===== src/rtl/pipe_pkg.sv =====
// Shared types and constants for the pipeline hazard sequencer.
// Latency: n/a (package only).
// Backpressure: n/a (package only).
package pipe_pkg;

  // Memory-access sequencing states.
  typedef enum logic {
    RUN      = 1'b0,
    MEM_WAIT = 1'b1
  } state_t;

  // EX operand mux selects.
  localparam logic [1:0] FWD_RF  = 2'b00;
  localparam logic [1:0] FWD_MEM = 2'b01;
  localparam logic [1:0] FWD_WB  = 2'b10;

  // True when a later-stage writer produces the register a reader needs.
  // x0 is hard-wired to zero and must never be forwarded or waited on.
  function automatic logic reg_hit(input logic       wr,
                                   input logic [4:0] rd,
                                   input logic [4:0] rs);
    return wr && (rd != 5'd0) && (rd == rs);
  endfunction

endpackage


===== src/rtl/fwd_unit.sv =====
// EX-stage operand forwarding select generator.
// Latency: purely combinational, zero cycles.
// Backpressure: none; selects follow the stage register contents every cycle.
//
// Ports:
//   ex_rs1_addr, ex_rs2_addr   sources of the instruction in EX
//   mem_rd_addr, mem_rd_wr     destination/write flag of the MEM instruction
//   wb_rd_addr,  wb_rd_wr      destination/write flag of the WB instruction
//   fwd_a_sel,   fwd_b_sel     operand mux selects (FWD_RF / FWD_MEM / FWD_WB)
module fwd_unit
  import pipe_pkg::*;
(
  input  logic [4:0] ex_rs1_addr,
  input  logic [4:0] ex_rs2_addr,
  input  logic [4:0] mem_rd_addr,
  input  logic       mem_rd_wr,
  input  logic [4:0] wb_rd_addr,
  input  logic       wb_rd_wr,
  output logic [1:0] fwd_a_sel,
  output logic [1:0] fwd_b_sel
);

  // MEM holds the younger result, so it wins over WB.
  always_comb begin
    fwd_a_sel = FWD_RF;
    if (reg_hit(mem_rd_wr, mem_rd_addr, ex_rs1_addr)) begin
      fwd_a_sel = FWD_MEM;
    end else if (reg_hit(wb_rd_wr, wb_rd_addr, ex_rs1_addr)) begin
      fwd_a_sel = FWD_WB;
    end

    fwd_b_sel = FWD_RF;
    if (reg_hit(mem_rd_wr, mem_rd_addr, ex_rs2_addr)) begin
      fwd_b_sel = FWD_MEM;
    end else if (reg_hit(wb_rd_wr, wb_rd_addr, ex_rs2_addr)) begin
      fwd_b_sel = FWD_WB;
    end
  end

endmodule


===== src/rtl/pipe_hazard_ctrl.sv =====
// Central sequencer for the 5-stage core: stage enables, flushes, forwarding, dmem wait.
// Latency: controls are combinational on the current cycle; status/counters update at the edge.
// Backpressure: a pending dmem access freezes every stage until ack or MEM_TIMEOUT abort.
//
// Ports:
//   clk_i, rst_ni               clock, async active-low reset
//   id_*/ex_*/mem_*/wb_*        register addresses and flags from each stage
//   mem_req_i, mem_ack_i        dmem access held in MEM / completion strobe
//   *_en_o, *_flush_o, mem_wb_bubble_o   pipeline register controls
//   fwd_a_sel_o, fwd_b_sel_o    EX operand forwarding selects
//   dmem_req_o, bus_err_o       dmem request strobe, sticky timeout flag
//   stall_cnt_o, flush_cnt_o    performance counters
module pipe_hazard_ctrl
  import pipe_pkg::*;
#(
  parameter int MEM_TIMEOUT = 16,
  parameter int CNT_W       = 32
) (
  input  logic             clk_i,
  input  logic             rst_ni,
  input  logic [4:0]       id_rs1_addr_i,
  input  logic [4:0]       id_rs2_addr_i,
  input  logic             id_uses_rs1_i,
  input  logic             id_uses_rs2_i,
  input  logic [4:0]       ex_rs1_addr_i,
  input  logic [4:0]       ex_rs2_addr_i,
  input  logic [4:0]       ex_rd_addr_i,
  input  logic             ex_rd_wr_i,
  input  logic             ex_is_load_i,
  input  logic             ex_pc_sel_i,
  input  logic [4:0]       mem_rd_addr_i,
  input  logic             mem_rd_wr_i,
  input  logic [4:0]       wb_rd_addr_i,
  input  logic             wb_rd_wr_i,
  input  logic             mem_req_i,
  input  logic             mem_ack_i,
  output logic             pc_en_o,
  output logic             if_id_en_o,
  output logic             id_ex_en_o,
  output logic             ex_mem_en_o,
  output logic             mem_wb_en_o,
  output logic             if_id_flush_o,
  output logic             id_ex_flush_o,
  output logic             mem_wb_bubble_o,
  output logic [1:0]       fwd_a_sel_o,
  output logic [1:0]       fwd_b_sel_o,
  output logic             dmem_req_o,
  output logic             bus_err_o,
  output logic [CNT_W-1:0] stall_cnt_o,
  output logic [CNT_W-1:0] flush_cnt_o
);

  // Largest wait count held is MEM_TIMEOUT-1, which fits in clog2(MEM_TIMEOUT) bits.
  localparam int                WCNT_W    = (MEM_TIMEOUT > 2) ? $clog2(MEM_TIMEOUT) : 1;
  localparam logic [WCNT_W-1:0] WAIT_LAST = WCNT_W'(MEM_TIMEOUT - 1);

  state_t             state_q, state_d;
  logic [WCNT_W-1:0]  wait_cnt_q, wait_cnt_d;
  logic               bus_err_q;
  logic [CNT_W-1:0]   stall_cnt_q, flush_cnt_q;

  logic req_live;
  logic freeze;
  logic abort;
  logic load_use;
  logic stall_lu;
  logic redirect;

  fwd_unit u_fwd (
    .ex_rs1_addr (ex_rs1_addr_i),
    .ex_rs2_addr (ex_rs2_addr_i),
    .mem_rd_addr (mem_rd_addr_i),
    .mem_rd_wr   (mem_rd_wr_i),
    .wb_rd_addr  (wb_rd_addr_i),
    .wb_rd_wr    (wb_rd_wr_i),
    .fwd_a_sel   (fwd_a_sel_o),
    .fwd_b_sel   (fwd_b_sel_o)
  );

  // Masking with reset keeps the request strobe low (and the pipe released)
  // while reset is asserted, even if MEM still presents an access.
  assign req_live = mem_req_i & rst_ni;

  assign load_use = ex_is_load_i &&
                    ((id_uses_rs1_i && reg_hit(ex_rd_wr_i, ex_rd_addr_i, id_rs1_addr_i)) ||
                     (id_uses_rs2_i && reg_hit(ex_rd_wr_i, ex_rd_addr_i, id_rs2_addr_i)));

  always_comb begin
    state_d    = state_q;
    wait_cnt_d = wait_cnt_q;
    freeze     = 1'b0;
    abort      = 1'b0;
    dmem_req_o = 1'b0;
    unique case (state_q)
      RUN: begin
        dmem_req_o = req_live;
        if (req_live && !mem_ack_i) begin
          freeze     = 1'b1;
          state_d    = MEM_WAIT;
          wait_cnt_d = WCNT_W'(1);
        end
      end
      MEM_WAIT: begin
        dmem_req_o = 1'b1;
        if (mem_ack_i) begin
          state_d    = RUN;
          wait_cnt_d = '0;
        end else if (wait_cnt_q == WAIT_LAST) begin
          // Give up on the access: release the pipe and retire a NOP instead.
          abort      = 1'b1;
          state_d    = RUN;
          wait_cnt_d = '0;
        end else begin
          freeze     = 1'b1;
          wait_cnt_d = wait_cnt_q + WCNT_W'(1);
        end
      end
      default: begin
        state_d    = RUN;
        wait_cnt_d = '0;
      end
    endcase
  end

  // Hazards are only acted on in a cycle where the pipe actually advances.
  // A taken redirect squashes the dependent instruction, so it cancels the stall.
  assign redirect = !freeze && ex_pc_sel_i;
  assign stall_lu = !freeze && load_use && !ex_pc_sel_i;

  assign pc_en_o         = !freeze && !stall_lu;
  assign if_id_en_o      = !freeze && !stall_lu;
  assign id_ex_en_o      = !freeze;
  assign ex_mem_en_o     = !freeze;
  assign mem_wb_en_o     = !freeze;
  assign if_id_flush_o   = redirect;
  assign id_ex_flush_o   = redirect || stall_lu;
  assign mem_wb_bubble_o = abort;

  always_ff @(posedge clk_i or negedge rst_ni) begin
    if (!rst_ni) begin
      state_q     <= RUN;
      wait_cnt_q  <= '0;
      bus_err_q   <= 1'b0;
      stall_cnt_q <= '0;
      flush_cnt_q <= '0;
    end else begin
      state_q    <= state_d;
      wait_cnt_q <= wait_cnt_d;
      if (abort) begin
        bus_err_q <= 1'b1;
      end
      if (!pc_en_o) begin
        stall_cnt_q <= stall_cnt_q + CNT_W'(1);
      end
      if (redirect) begin
        flush_cnt_q <= flush_cnt_q + CNT_W'(1);
      end
    end
  end

  assign bus_err_o   = bus_err_q;
  assign stall_cnt_o = stall_cnt_q;
  assign flush_cnt_o = flush_cnt_q;

endmodule


===== config.mk =====
export PLATFORM = asap7
export DESIGN_NAME = pipe_hazard_ctrl
export DESIGN_NICKNAME = d
export VERILOG_FILES = /design/src/rtl/pipe_pkg.sv /design/src/rtl/fwd_unit.sv /design/src/rtl/pipe_hazard_ctrl.sv
export SDC_FILE = /design/constraint.sdc
export NUM_CORES = 1
export LEC_CHECK = 0
export BUFFER_PORTS_ARGS = -buffer_cell BUFx4_ASAP7_75t_R
export CAP_MARGIN = 10
export CORE_MARGIN = 1
export CORE_UTILIZATION = 40
export CORNER = TC
export DETAILED_ROUTE_END_ITERATION = 12
export GPL_ROUTABILITY_DRIVEN = 0
export HOLD_SLACK_MARGIN = 10.0
export PLACE_DENSITY = 0.7
export SETUP_SLACK_MARGIN = 10.0
export SLEW_MARGIN = 20
export SYNTH_ARGS = -nofsm -noshare
export SYNTH_HDL_FRONTEND = slang
export SYNTH_SLANG_ARGS = --single-unit

===== constraint.sdc =====
# times in ps, capacitances in fF
create_clock -name clk_i -period 500 [get_ports clk_i]
set_input_delay 100 -clock clk_i [delete_from_list [all_inputs] [get_ports clk_i]]
set_output_delay 100 -clock clk_i [all_outputs]
set_load 5 [all_outputs]

After elaboration in Yosys (flattened, before gate mapping)
Index checks and enable logic that the tools add are counted.
Widths: inputs -> output; s select.
{"block": "classes", "add_sub_neg": 3, "n_reduce_logical": 26, "n_eq_ne": 8, "n_mux": 16, "bitwise": 2}
{"cell": "$add 32x1->32 const B", "n": 2}
{"cell": "$eq 5x5->1", "n": 6}
{"cell": "$logic_and 1x1->1", "n": 17}
{"cell": "$reduce_bool 5->1", "n": 3}
{"cell": "$mux 4", "n": 3}
{"cell": "$mux 2", "n": 4}
{"cell": "$pmux 4 s2", "n": 1}
{"cell": "$mux 1", "n": 6}
{"cell": "$add 4x1->4 const B", "n": 1}
{"cell": "$eq 4x4->1 const B", "n": 1}
{"cell": "$logic_not 1->1", "n": 4}
{"cell": "$pmux 1 s2", "n": 2}
{"cell": "$logic_or 1x1->1", "n": 2}
{"cell": "$ne 2x2->1 const B", "n": 1}
{"cell": "$and 1x1->1", "n": 1}
{"cell": "$not 1->1", "n": 1}
{"block": "word_totals", "ff_bits": 70, "inputBits": 46, "word_cells": 60, "output_inout_bits": 78}

Depth between registers and ports, before layout
Gate-level depths: netlist of run 1.
{"block": "logic_depth", "word_depth": 10, "ltp_mapped": 9}

Hierarchy
Synthesis of run 1 repeated with hierarchy kept, for this count alone.
{"block": "hier_totals", "cells_unflattened": 383, "area_unflattened_um2": 58.655}
{"module": "pipe_hazard_ctrl", "seq_area_each_um2": 26.536, "cells_per_inst": 350, "n_inst": 1, "area_each_um2": 53.509}
{"module": "fwd_unit", "seq_area_each_um2": 0.000, "cells_per_inst": 33, "n_inst": 1, "area_each_um2": 5.147}

Least setup slack after synthesis of run 1
No wires, ideal clock.
{"block": "synth_timing", "path_type": "in2out", "start": "input mem_req_i", "end": "output pc_en_o", "setup_slack_ps": 75.8, "n_path_buf": 3, "t_arrival_ps": 324.2, "path_stages": 7, "required_ps": 400.0, "path_cell_list": "NAND2x1 -> AOI221x1 -> BUFx2 -> INVx1 -> OA21x2 -> BUFx2 -> BUFx2"}
{"block": "synth_between", "elab_chain_len": 9}
{"item": "start, declared", "line_no": "pipe_hazard_ctrl.sv:35", "rtl": "input logic mem_req_i,"}
{"item": "$and 1x1->1 *", "line_no": "pipe_hazard_ctrl.sv:82", "rtl": "assign req_live = mem_req_i & rst_ni;"}
{"item": "$logic_and 1x1->1 *", "line_no": "pipe_hazard_ctrl.sv:97", "rtl": "if (req_live && !mem_ack_i) begin"}
{"item": "$mux 1 *", "line_no": "pipe_hazard_ctrl.sv:97"}
{"item": "$pmux 1 s2 *", "line_no": "pipe_hazard_ctrl.sv:94", "rtl": "unique case (state_q)"}
{"item": "via freeze", "line_no": "pipe_hazard_ctrl.sv:63", "rtl": "logic freeze;"}
{"item": "$logic_not 1->1 *"}
{"item": "via ex_mem_en_o", "line_no": "pipe_hazard_ctrl.sv:40", "rtl": "output logic ex_mem_en_o,"}
{"item": "$logic_and 1x1->1 (2 in a row)", "line_no": "pipe_hazard_ctrl.sv:128", "rtl": "assign stall_lu = !freeze && load_use && !ex_pc_sel_i;"}
{"item": "$logic_not 1->1", "line_no": "pipe_hazard_ctrl.sv:130", "rtl": "assign pc_en_o = !freeze && !stall_lu;"}
{"item": "$logic_and 1x1->1 *", "line_no": "pipe_hazard_ctrl.sv:130"}
{"item": "end, declared", "line_no": "pipe_hazard_ctrl.sv:37", "rtl": "output logic pc_en_o,"}
The timed path passes the listed nets; every way through them passes the cells marked *.

Final worst setup path of run 1
{"block": "layout_timing", "start": "register wait_cnt_q[0]", "end": "output if_id_en_o"}
{"block": "layout_between", "elab_chain_len": 9}
{"item": "start, declared", "line_no": "pipe_hazard_ctrl.sv:58", "rtl": "logic [WCNT_W-1:0] wait_cnt_q, wait_cnt_d;"}
{"item": "start signal, assigned", "line_no": "pipe_hazard_ctrl.sv:148", "rtl": "wait_cnt_q <= wait_cnt_d;"}
{"item": "$eq 4x4->1 *", "line_no": "pipe_hazard_ctrl.sv:108", "rtl": "end else if (wait_cnt_q == WAIT_LAST) begin"}
{"item": "$mux 1 *", "line_no": "pipe_hazard_ctrl.sv:108"}
{"item": "$mux 1 *", "line_no": "pipe_hazard_ctrl.sv:105", "rtl": "if (mem_ack_i) begin"}
{"item": "$pmux 1 s2 *", "line_no": "pipe_hazard_ctrl.sv:94"}
{"item": "$logic_not 1->1 *", "line_no": "pipe_hazard_ctrl.sv:128, pipe_hazard_ctrl.sv:131"}
{"item": "$logic_and 1x1->1 (2 in a row)", "line_no": "pipe_hazard_ctrl.sv:128"}
{"item": "$logic_not 1->1", "line_no": "pipe_hazard_ctrl.sv:131", "rtl": "assign if_id_en_o = !freeze && !stall_lu;"}
{"item": "$logic_and 1x1->1 *", "line_no": "pipe_hazard_ctrl.sv:131"}
{"item": "end, declared", "line_no": "pipe_hazard_ctrl.sv:38", "rtl": "output logic if_id_en_o,"}
Mark *: on every way between the ends. The rest lies on a longest branch, timed or not.

==> results.toml, run 1 <==
[run_status]
status = "complete, no violations"

[floorplanning]
dieArea_sq_um = 198.0
ioPinCount = 124
initial_core_util_pct = 40.74
row_count = 44
die_h_um = 14.07
die_w_um = 14.07
core_area_sq_um = 143.1

[cells_and_area]
drive_gt1_share_pct = 41.34
final_nets = 624
n_antenna_cell = 0
area_delta_synth_final_pct = 33.00
final_cells = 671

[timing]
finalHoldViolations = 0
max_freq_mhz = 2166
finalSetupTns_ps = 0
finClkSkew_ps = 4.454
max_slew_margin_pct = 32.11
setup_viol = 0
maxSlewViolCount = 0
worstMarginPinSlew_ps = 217.3
post-route-period-util_pct = 92.35
setup_slack_ps = 38.27
min_period_ps = 461.7
rsz0062_at_grt = "false"

[global_route]
grt_pass1_wl_um = 1861
grt_pass1_vias = 3947
grt-ovfl-total = 0
grt_max_degree = 71
track_usage_pct = 7.310

[place]
place_ws_ps = 72.58
port-buffer-count = 123
dp_cells = 655
hpwl_um = 917.3

[routing]
dr.pass1.iters = 3
ant_nets = 0
drt_iter0_drc = 80
drcViolationCount = 0
route.detailed.wl_per_inst_um = 1.690
wirelength_um = 1134
num_vias = 3976
viasPerCell = 5.925

[logic_synthesis]
ys_warn_count = 1
syn_area_per_cell_sq_um = 0.1518
yosys_register_bits = 70
synthArstFlopShare_pct = 100.0
netlist_area_sq_um = 58.28
ys_seq_area_share_pct = 45.53
synth_cell_types = 25
synth_flop_cell = "DFFASRHQNx1"
synthCells = 384

[pwr]
intPower_mw = 0.3411
p_total_mw = 0.5381
combPwrFrac_pct = 39.7
power_frac_seq_pct = 38.5
pwr-share-clk_pct = 21.7
p_per_area_nw_per_um2 = 6943
power_leakage_nw = 55.68
p_switching_mw = 0.1970
swShare_pct = 36.60
vdd_drop_max_uv = 1663

[clock_tree]
postCtsHoldBufs = 0
post-cts-setup-buffers = 0
cts-resized-gates = 0
clk_latency_ps = 62
clock_path_buffers = 2
cts.sinks = 70
clockRootBuffer = "BUFx4"
cts_made_buffers = 9
htree_levels = 3
clkSlewWorstSetupHoldPaths_ps = 23
cts_tree = "built"

[min_path]
min_from = "bus_err_o"
min_path_type = "reg -> reg"

[critical_path]
startpoint = "wait_cnt_q[0]"
worstSetupPathType = "reg -> out"
rr_worst_depth = 6
endpoint_kind = "primary output"
rrSetupSlack_ps = 65
required_ps = 400
cp_max_fo = 10
reg2reg_from = "stall_cnt_o[1]"
crit_end = "if_id_en_o"
reg2reg_to = "stall_cnt_o[31]"
crit_path_start_kind = "register"
critPathArrivalTime_ps = 362

[job]
drv_cap = 0
-- state kept, by name (all words and copies together), names as in the netlist --
name / cells
wait_cnt_q: 4
stall_cnt_o: 32
state_q: 1
bus_err_o: 1
flush_cnt_o: 32
-- final cells by class --
cell class              count  area, sq um
fillers                   747        65.55
multi-input cells         226        27.47
flip-flops and latches     70        26.54
repair buffers            126        12.82
inverters                  75        3.281
tie cells                  70        3.062
well taps                  88        2.566
clock buffers              14        1.618
clock inverters             2       0.1604
-- power groups by stage --
stage	sequential (mW)	clock, mW	combinational, mW
detailed placement	0.211	0	0.215
CTS	0.208	0.119	0.216
floorplan	0.206	0	0.144
finish	0.207	0.117	0.214
global placement	0.211	0	0.214
global route	0.210	0.125	0.222
-- how the worst min path moves through the flow --
stage	to	slack, ps	depth (start not counted)
after floorplan	bus_err_o	54	1
after global placement	bus_err_o	56	1
after detailed placement	bus_err_o	56	1
after CTS	bus_err_o	56	1
after global routing	bus_err_o	59	1
final	bus_err_o	56	1
-- cell families (layout without fill, tap and decap cells) --
| logic type | after synthesis | after routing | share of synthesized area [%] |
|---|---|---|---|
| DFF | 70 | 70 | 45.53 |
| xor gates and xnor gates | 84 | 84 | 23.34 |
| buffers and inverters | 87 | 217 | 7.255 |
| and+or+nand+nor | 117 | 117 | 19.09 |
| other | 1 | 70 | 0.07506 |
| AOI/OAI and AO/OA | 25 | 25 | 4.704 |
-- layer usage --
layer / global-route usage (%) / vias to the layer above / wire length, um
M3: 14.16 / 225 / 543
M5: 2.809 / 0 / 61
M6: 0 / 0 / 0
M1: - / 1530 / -
M4: 3.865 / 68 / 122
M7: 0 / - / 0
M2: 15.19 / 2153 / 406
-- worst max-delay path, stage by stage (launching register included) --
cell and delay [ps]:
DFFASRHQNx1 82, NOR2x1 30, AOI221x1 49, INVx1 46, OA21x2 47, BUFx4 41
-- metrics by stage --
step | area, sq um | util [%] | hold slack [ps]
final | 77.51 | 54.18 | 56.08
after global routing | 77.51 | 54.18 | 58.70
after CTS | 77.51 | 54.18 | 56.06
after detailed placement | 75.73 | 52.94 | 56.21
after global placement | 75.73 | 52.94 | 55.91
after floorplan | 61.29 | - | 53.81
-- cell usage after synthesis, types with 2 or more instances --
cell         count  area share (%)
AND2x2          12             1.8
AND3x1           6            0.90
AND4x1           6             1.1
AND5x1           2            0.40
AO21x1           7             1.1
BUFx2           11             1.4
DFFASRHQNx1     70              46
INVx1           75             5.6
NAND2x1          7             1.1
NOR2x1          14             2.1
OA21x2           6             1.1
OAI21x1          9             1.8
OR2x2            5            0.75
OR3x1           30             4.5
OR4x1           21             3.7
OR5x1           12             2.4
XNOR2x1          9             2.7
XNOR2x2         75              21
-- layout by cell type, fill, tap and decap left out, drive strengths merged, types with 2 or more instances in the layout --
cell,synthesis,routed
OR2,5,5
OR4,21,21
DFFASRHQN,70,70
AND3,6,6
INV,75,77
OAI21,9,9
XNOR2,84,84
NOR2,14,14
NAND2,7,7
AND2,12,12
AND5,2,2
TIEHI,1,70
OA21,6,6
OR5,12,12
OR3,31,31
AO21,7,7
AND4,6,6
BUF,12,140
Power figures use the tool's default switching activity.
==> inputs of run 2 (changes only) <==
RECOVER_POWER = 25   (was default)
==> run 2 against run 1 <==
  * The flow now finishes with violations (max-slew violations)
  * Die area stayed put
  * First-iteration DRC count increased by 16%
  * Setup slack improved by 1.4 ps
  * Via count decreased by 0.50%
  * Sequential share of layout area hardly changed
  * Non-clock buffer count unchanged
  * Fmax is 0.31% higher
  * Register-to-register slack about the same
  * Total power about the same
  * Cell area about the same
==> results.toml, run 2 (synthesis gave the netlist of run 1 again) <==
[floorplanning]
die_h_um = 14.07
initial_core_util_pct = 40.74
dieArea_sq_um = 198.0
core_area_sq_um = 143.1
die_w_um = 14.07
row_count = 44
ioPinCount = 124

[pwr]
power_leakage_nw = 55.65
intPower_mw = 0.3412
combPwrFrac_pct = 39.7
pwr-share-clk_pct = 21.7
p_per_area_nw_per_um2 = 6938
vdd_drop_max_uv = 1663
p_switching_mw = 0.1964
p_total_mw = 0.5377
power_frac_seq_pct = 38.6
swShare_pct = 36.54

[global_route]
track_usage_pct = 7.310
grt_pass1_vias = 3947
grt_pass1_wl_um = 1861
grt_max_degree = 71
grt-ovfl-total = 0

[routing]
wl_m3_um = 542
wirelength_um = 1133
dr.pass1.iters = 4
ant_nets = 0
route.detailed.wl_per_inst_um = 1.689
m4_length_um = 123
num_vias = 3956
wl_m2_um = 404
viasPerCell = 5.896
drt_iter0_drc = 93
drcViolationCount = 0

[run_status]
failed_checks = "max-slew violations"
status = "finished with violations"

[critical_path]
crit_family = "compound AO/OA/AOI/OAI gates"
crit_chain = "NOR2x1 -> AOI221x1 -> INVx1 -> OA21x2 -> BUFx4"
reg2reg_from = "stall_cnt_o[1]"
cp_slowest_cell = "DFFASRHQNx1"
required_ps = 400
endpoint_kind = "primary output"
crit_buf_inv = 2
rrSetupSlack_ps = 65
max_stage_delay_ps = 82
critPathArrivalTime_ps = 360
rr_worst_depth = 6
reg2reg_to = "stall_cnt_o[31]"
worstSetupPathType = "reg -> out"
cp_max_fo = 10
crit_path_start_kind = "register"

[timing]
worstMarginPinSlew_ps = 332.7
setup_viol = 0
setup_slack_ps = 39.69
rsz0062_at_grt = "false"
post-route-period-util_pct = 92.06
finClkSkew_ps = 4.247
max_freq_mhz = 2172
whs_ps = 56.33
finalHoldViolations = 0
finalSetupTns_ps = 0
min_period_ps = 460.3
max_slew_margin_pct = -3.958
maxSlewViolCount = 36

[clock_tree]
postCtsHoldBufs = 0
cts.sinks = 70
cts_made_buffers = 9
clk_latency_ps = 62
cts_tree = "built"
clock_path_buffers = 2
clkSlewWorstSetupHoldPaths_ps = 23
clockRootBuffer = "BUFx4"
cts-resized-gates = 0
post-cts-setup-buffers = 0
htree_levels = 3

[cells_and_area]
fillers = 748
utilization_pct = 54.17
final_cells = 671
final_cell_mix = "132 x BUFx4, 75 x INVx1, 75 x XNOR2x2, 70 x DFFASRHQNx1, 70 x TIEHIx1"
drive_gt1_share_pct = 41.34
design_area_sq_um = 77.49
multiInputGateArea_sq_um = 27.47
final_nets = 624
area_delta_synth_final_pct = 32.98
register_area_sq_um = 26.54
n_antenna_cell = 0
layout_commonest_cell = "BUFx4"

[place]
dp_cells = 655
port-buffer-count = 123
hpwl_um = 917.3
place_ws_ps = 72.58
dpl_cell_area_sq_um = 75.73

[job]
drv_cap = 0

[min_path]
holdPathStages = 1
min_path_type = "reg -> reg"
min_from = "bus_err_o"
hold_end = "bus_err_o"
==> run 2: cell count changes in the layout (fill, tap and decap cells not counted) <==
cell,before,now
BUFx2,2,3
BUFx3,3,2
==> run 2: final cells by class <==
class,instances,share of cell area [%]
multi-input combinational,226,35.45
sequential,70,34.24
timing repair buffer,126,16.52
inverter,75,4.233
tie,70,3.951
tap,88,3.311
clock buffer,14,2.088
clock inverter,2,0.2070
==> run 2: how the worst max path moves through the flow <==
stage                   startpoint               to  cells past startpoint
CTS                  wait_cnt_q[0]          pc_en_o                      5
global placement    stall_cnt_o[1]  stall_cnt_o[31]                      6
detailed placement  stall_cnt_o[1]  stall_cnt_o[27]                      6
floorplan                mem_req_i          pc_en_o                      7
global route         wait_cnt_q[0]       if_id_en_o                      5
finish               wait_cnt_q[0]          pc_en_o                      5
==> run 2: metal layers <==
metal  global-route usage, %  vias to the layer above  part of all wire (%)
M7                         0                        -                     0
M3                     14.16                      221                    48
M1                         -                     1530                     -
M6                         0                        0                     0
M5                     2.809                        0                   5.5
M2                     15.19                     2135                    36
M4                     3.865                       70                    11
==> run 2: power by group through the flow <==
stage               logic, mW  clock network (mW)  registers, mW
global placement        0.214                   0          0.211
global route            0.222               0.125          0.211
floorplan               0.144                   0          0.206
CTS                     0.216               0.119          0.208
detailed placement      0.215                   0          0.211
finish                  0.214               0.117          0.207
==> inputs of run 3 (changes only) <==
BUFFER_PORTS_ARGS = default   (was -buffer_cell BUFx4_ASAP7_75t_R)
DONT_BUFFER_PORTS = 1   (was default)
PLACE_DENSITY = 0.62   (was 0.7)
==> run 3 against run 2 <==
  * The flow now finishes without violations
  * First-iteration DRC count down 38%
  * Global-route usage fell by 0.69 points
  * Worst hold slack worse by 39 ps
  * Largest power group is now registers
==> results.toml, run 3 (synthesis gave the netlist of run 1 again) <==
[critical_path]
critPathArrivalTime_ps = 343
max_stage_delay_ps = 89
crit_chain = "NOR3x1 -> AOI221x1 -> INVx1 -> OA21x2"
cp_slowest_cell = "DFFASRHQNx1"
rrSetupSlack_ps = 61
cp_max_fo = 29
endpoint_kind = "primary output"
worstSetupPathType = "reg -> out"
required_ps = 400
crit_path_start_kind = "register"

[pwr]
vdd_drop_max_uv = 1782
p_per_area_nw_per_um2 = 7350
power_leakage_nw = 39.59
p_total_mw = 0.4813

[timing]
post-route-period-util_pct = 88.66
finClkSkew_ps = 4.253
finalHoldViolations = 0
maxSlewViolCount = 0
rsz0062_at_grt = "false"
max_freq_mhz = 2256
finalSetupTns_ps = 0
setup_slack_ps = 56.72
min_period_ps = 443.3
max_slew_margin_pct = 49.53
whs_ps = 16.90
setup_viol = 0
worstMarginPinSlew_ps = 161.5

[place]
dp_cells = 532
port-buffer-count = 0
place_ws_ps = 68.78
hpwl_um = 803
dpl_cell_area_sq_um = 63.18

[global_route]
grt_pass1_vias = 3368
grt_pass1_wl_um = 1647
grt-ovfl-total = 0
track_usage_pct = 6.616
grt_max_degree = 64

[cells_and_area]
final_nets = 507
final_cell_mix = "75 x INVx1, 75 x XNOR2x2, 70 x DFFASRHQNx1, 70 x TIEHIx1, 30 x OR3x1"
drive_gt1_share_pct = 26.61
utilization_pct = 45.77
design_area_sq_um = 65.48
n_antenna_cell = 0
area_delta_synth_final_pct = 12.36
final_cells = 554

[floorplanning]
die_h_um = 14.07
dieArea_sq_um = 198.0
die_w_um = 14.07
core_area_sq_um = 143.1
initial_core_util_pct = 40.74
ioPinCount = 124
row_count = 44

[routing]
num_vias = 3552
dr.pass1.iters = 3
ant_nets = 0
drt_iter0_drc = 58
drcViolationCount = 0
viasPerCell = 6.412
route.detailed.wl_per_inst_um = 1.933
wirelength_um = 1071

[min_path]
min_path_type = "in -> async"

[job]
drv_cap = 0

[clock_tree]
clk_latency_ps = 62
clockRootBuffer = "BUFx4"
post-cts-setup-buffers = 0
clock_path_buffers = 2
clkSlewWorstSetupHoldPaths_ps = 21
cts_made_buffers = 9
cts.sinks = 70
cts_tree = "built"
htree_levels = 3

[run_status]
status = "complete, no violations"
[run 3: layout make-up]
cell class	instances	area, sq um
clock inverter	2	0.1458
tap	88	2.566
multi-input combinational	226	27.47
fill	741	77.58
tie	70	3.062
timing repair buffer	9	0.6998
sequential	70	26.54
inverter	75	3.281
clock buffer	14	1.720
[run 3: metal layers]
layer | global-route usage, % | wire, um
M3 | 12.83 | 496
M6 | 0 | 0
M7 | 0 | 0
M2 | 13.23 | 386
M4 | 3.703 | 133
M5 | 2.872 | 55
[run 3: worst paths after layout]
| check | cells past startpoint | startpoint | endpoint |
|---|---|---|---|
| setup / recovery | 4 | state_q | pc_en_o |
| hold / removal | 0 | rst_ni | flush_cnt_o[9] |
| setup reg to reg | 6 | stall_cnt_o[1] | stall_cnt_o[31] |
| hold reg to reg | 1 | bus_err_o | bus_err_o |
| max in group asynchronous | 1 | rst_ni | stall_cnt_o[10] |
| min in group clk_i | 2 | mem_ack_i | bus_err_o |
[run 3: timing repair]
| item | CTS | global route |
|---|---|---|
| hold buffers | 1 | 5 |
| endpoints found under the hold margin | 9 | 5 |
| resized for setup | 0 | 0 |
[run 3: report_power, final]
| group | switching, mW | internal [mW] | total (mW) |
|---|---|---|---|
| sequential | 0.0325 | 0.175 | 0.208 |
| clock | 0.0581 | 0.0641 | 0.122 |
| combinational | 0.0938 | 0.0576 | 0.151 |
| total | 0.184 | 0.297 | 0.481 |
[run 3: critical path: cells and delay by family (launching register included)]
family	cells	cell delay, ps
AO/OA/AOI/OAI	2	127
buffers and inverters	1	28
flip-flops	1	89
AND/OR/NAND/NOR	1	23
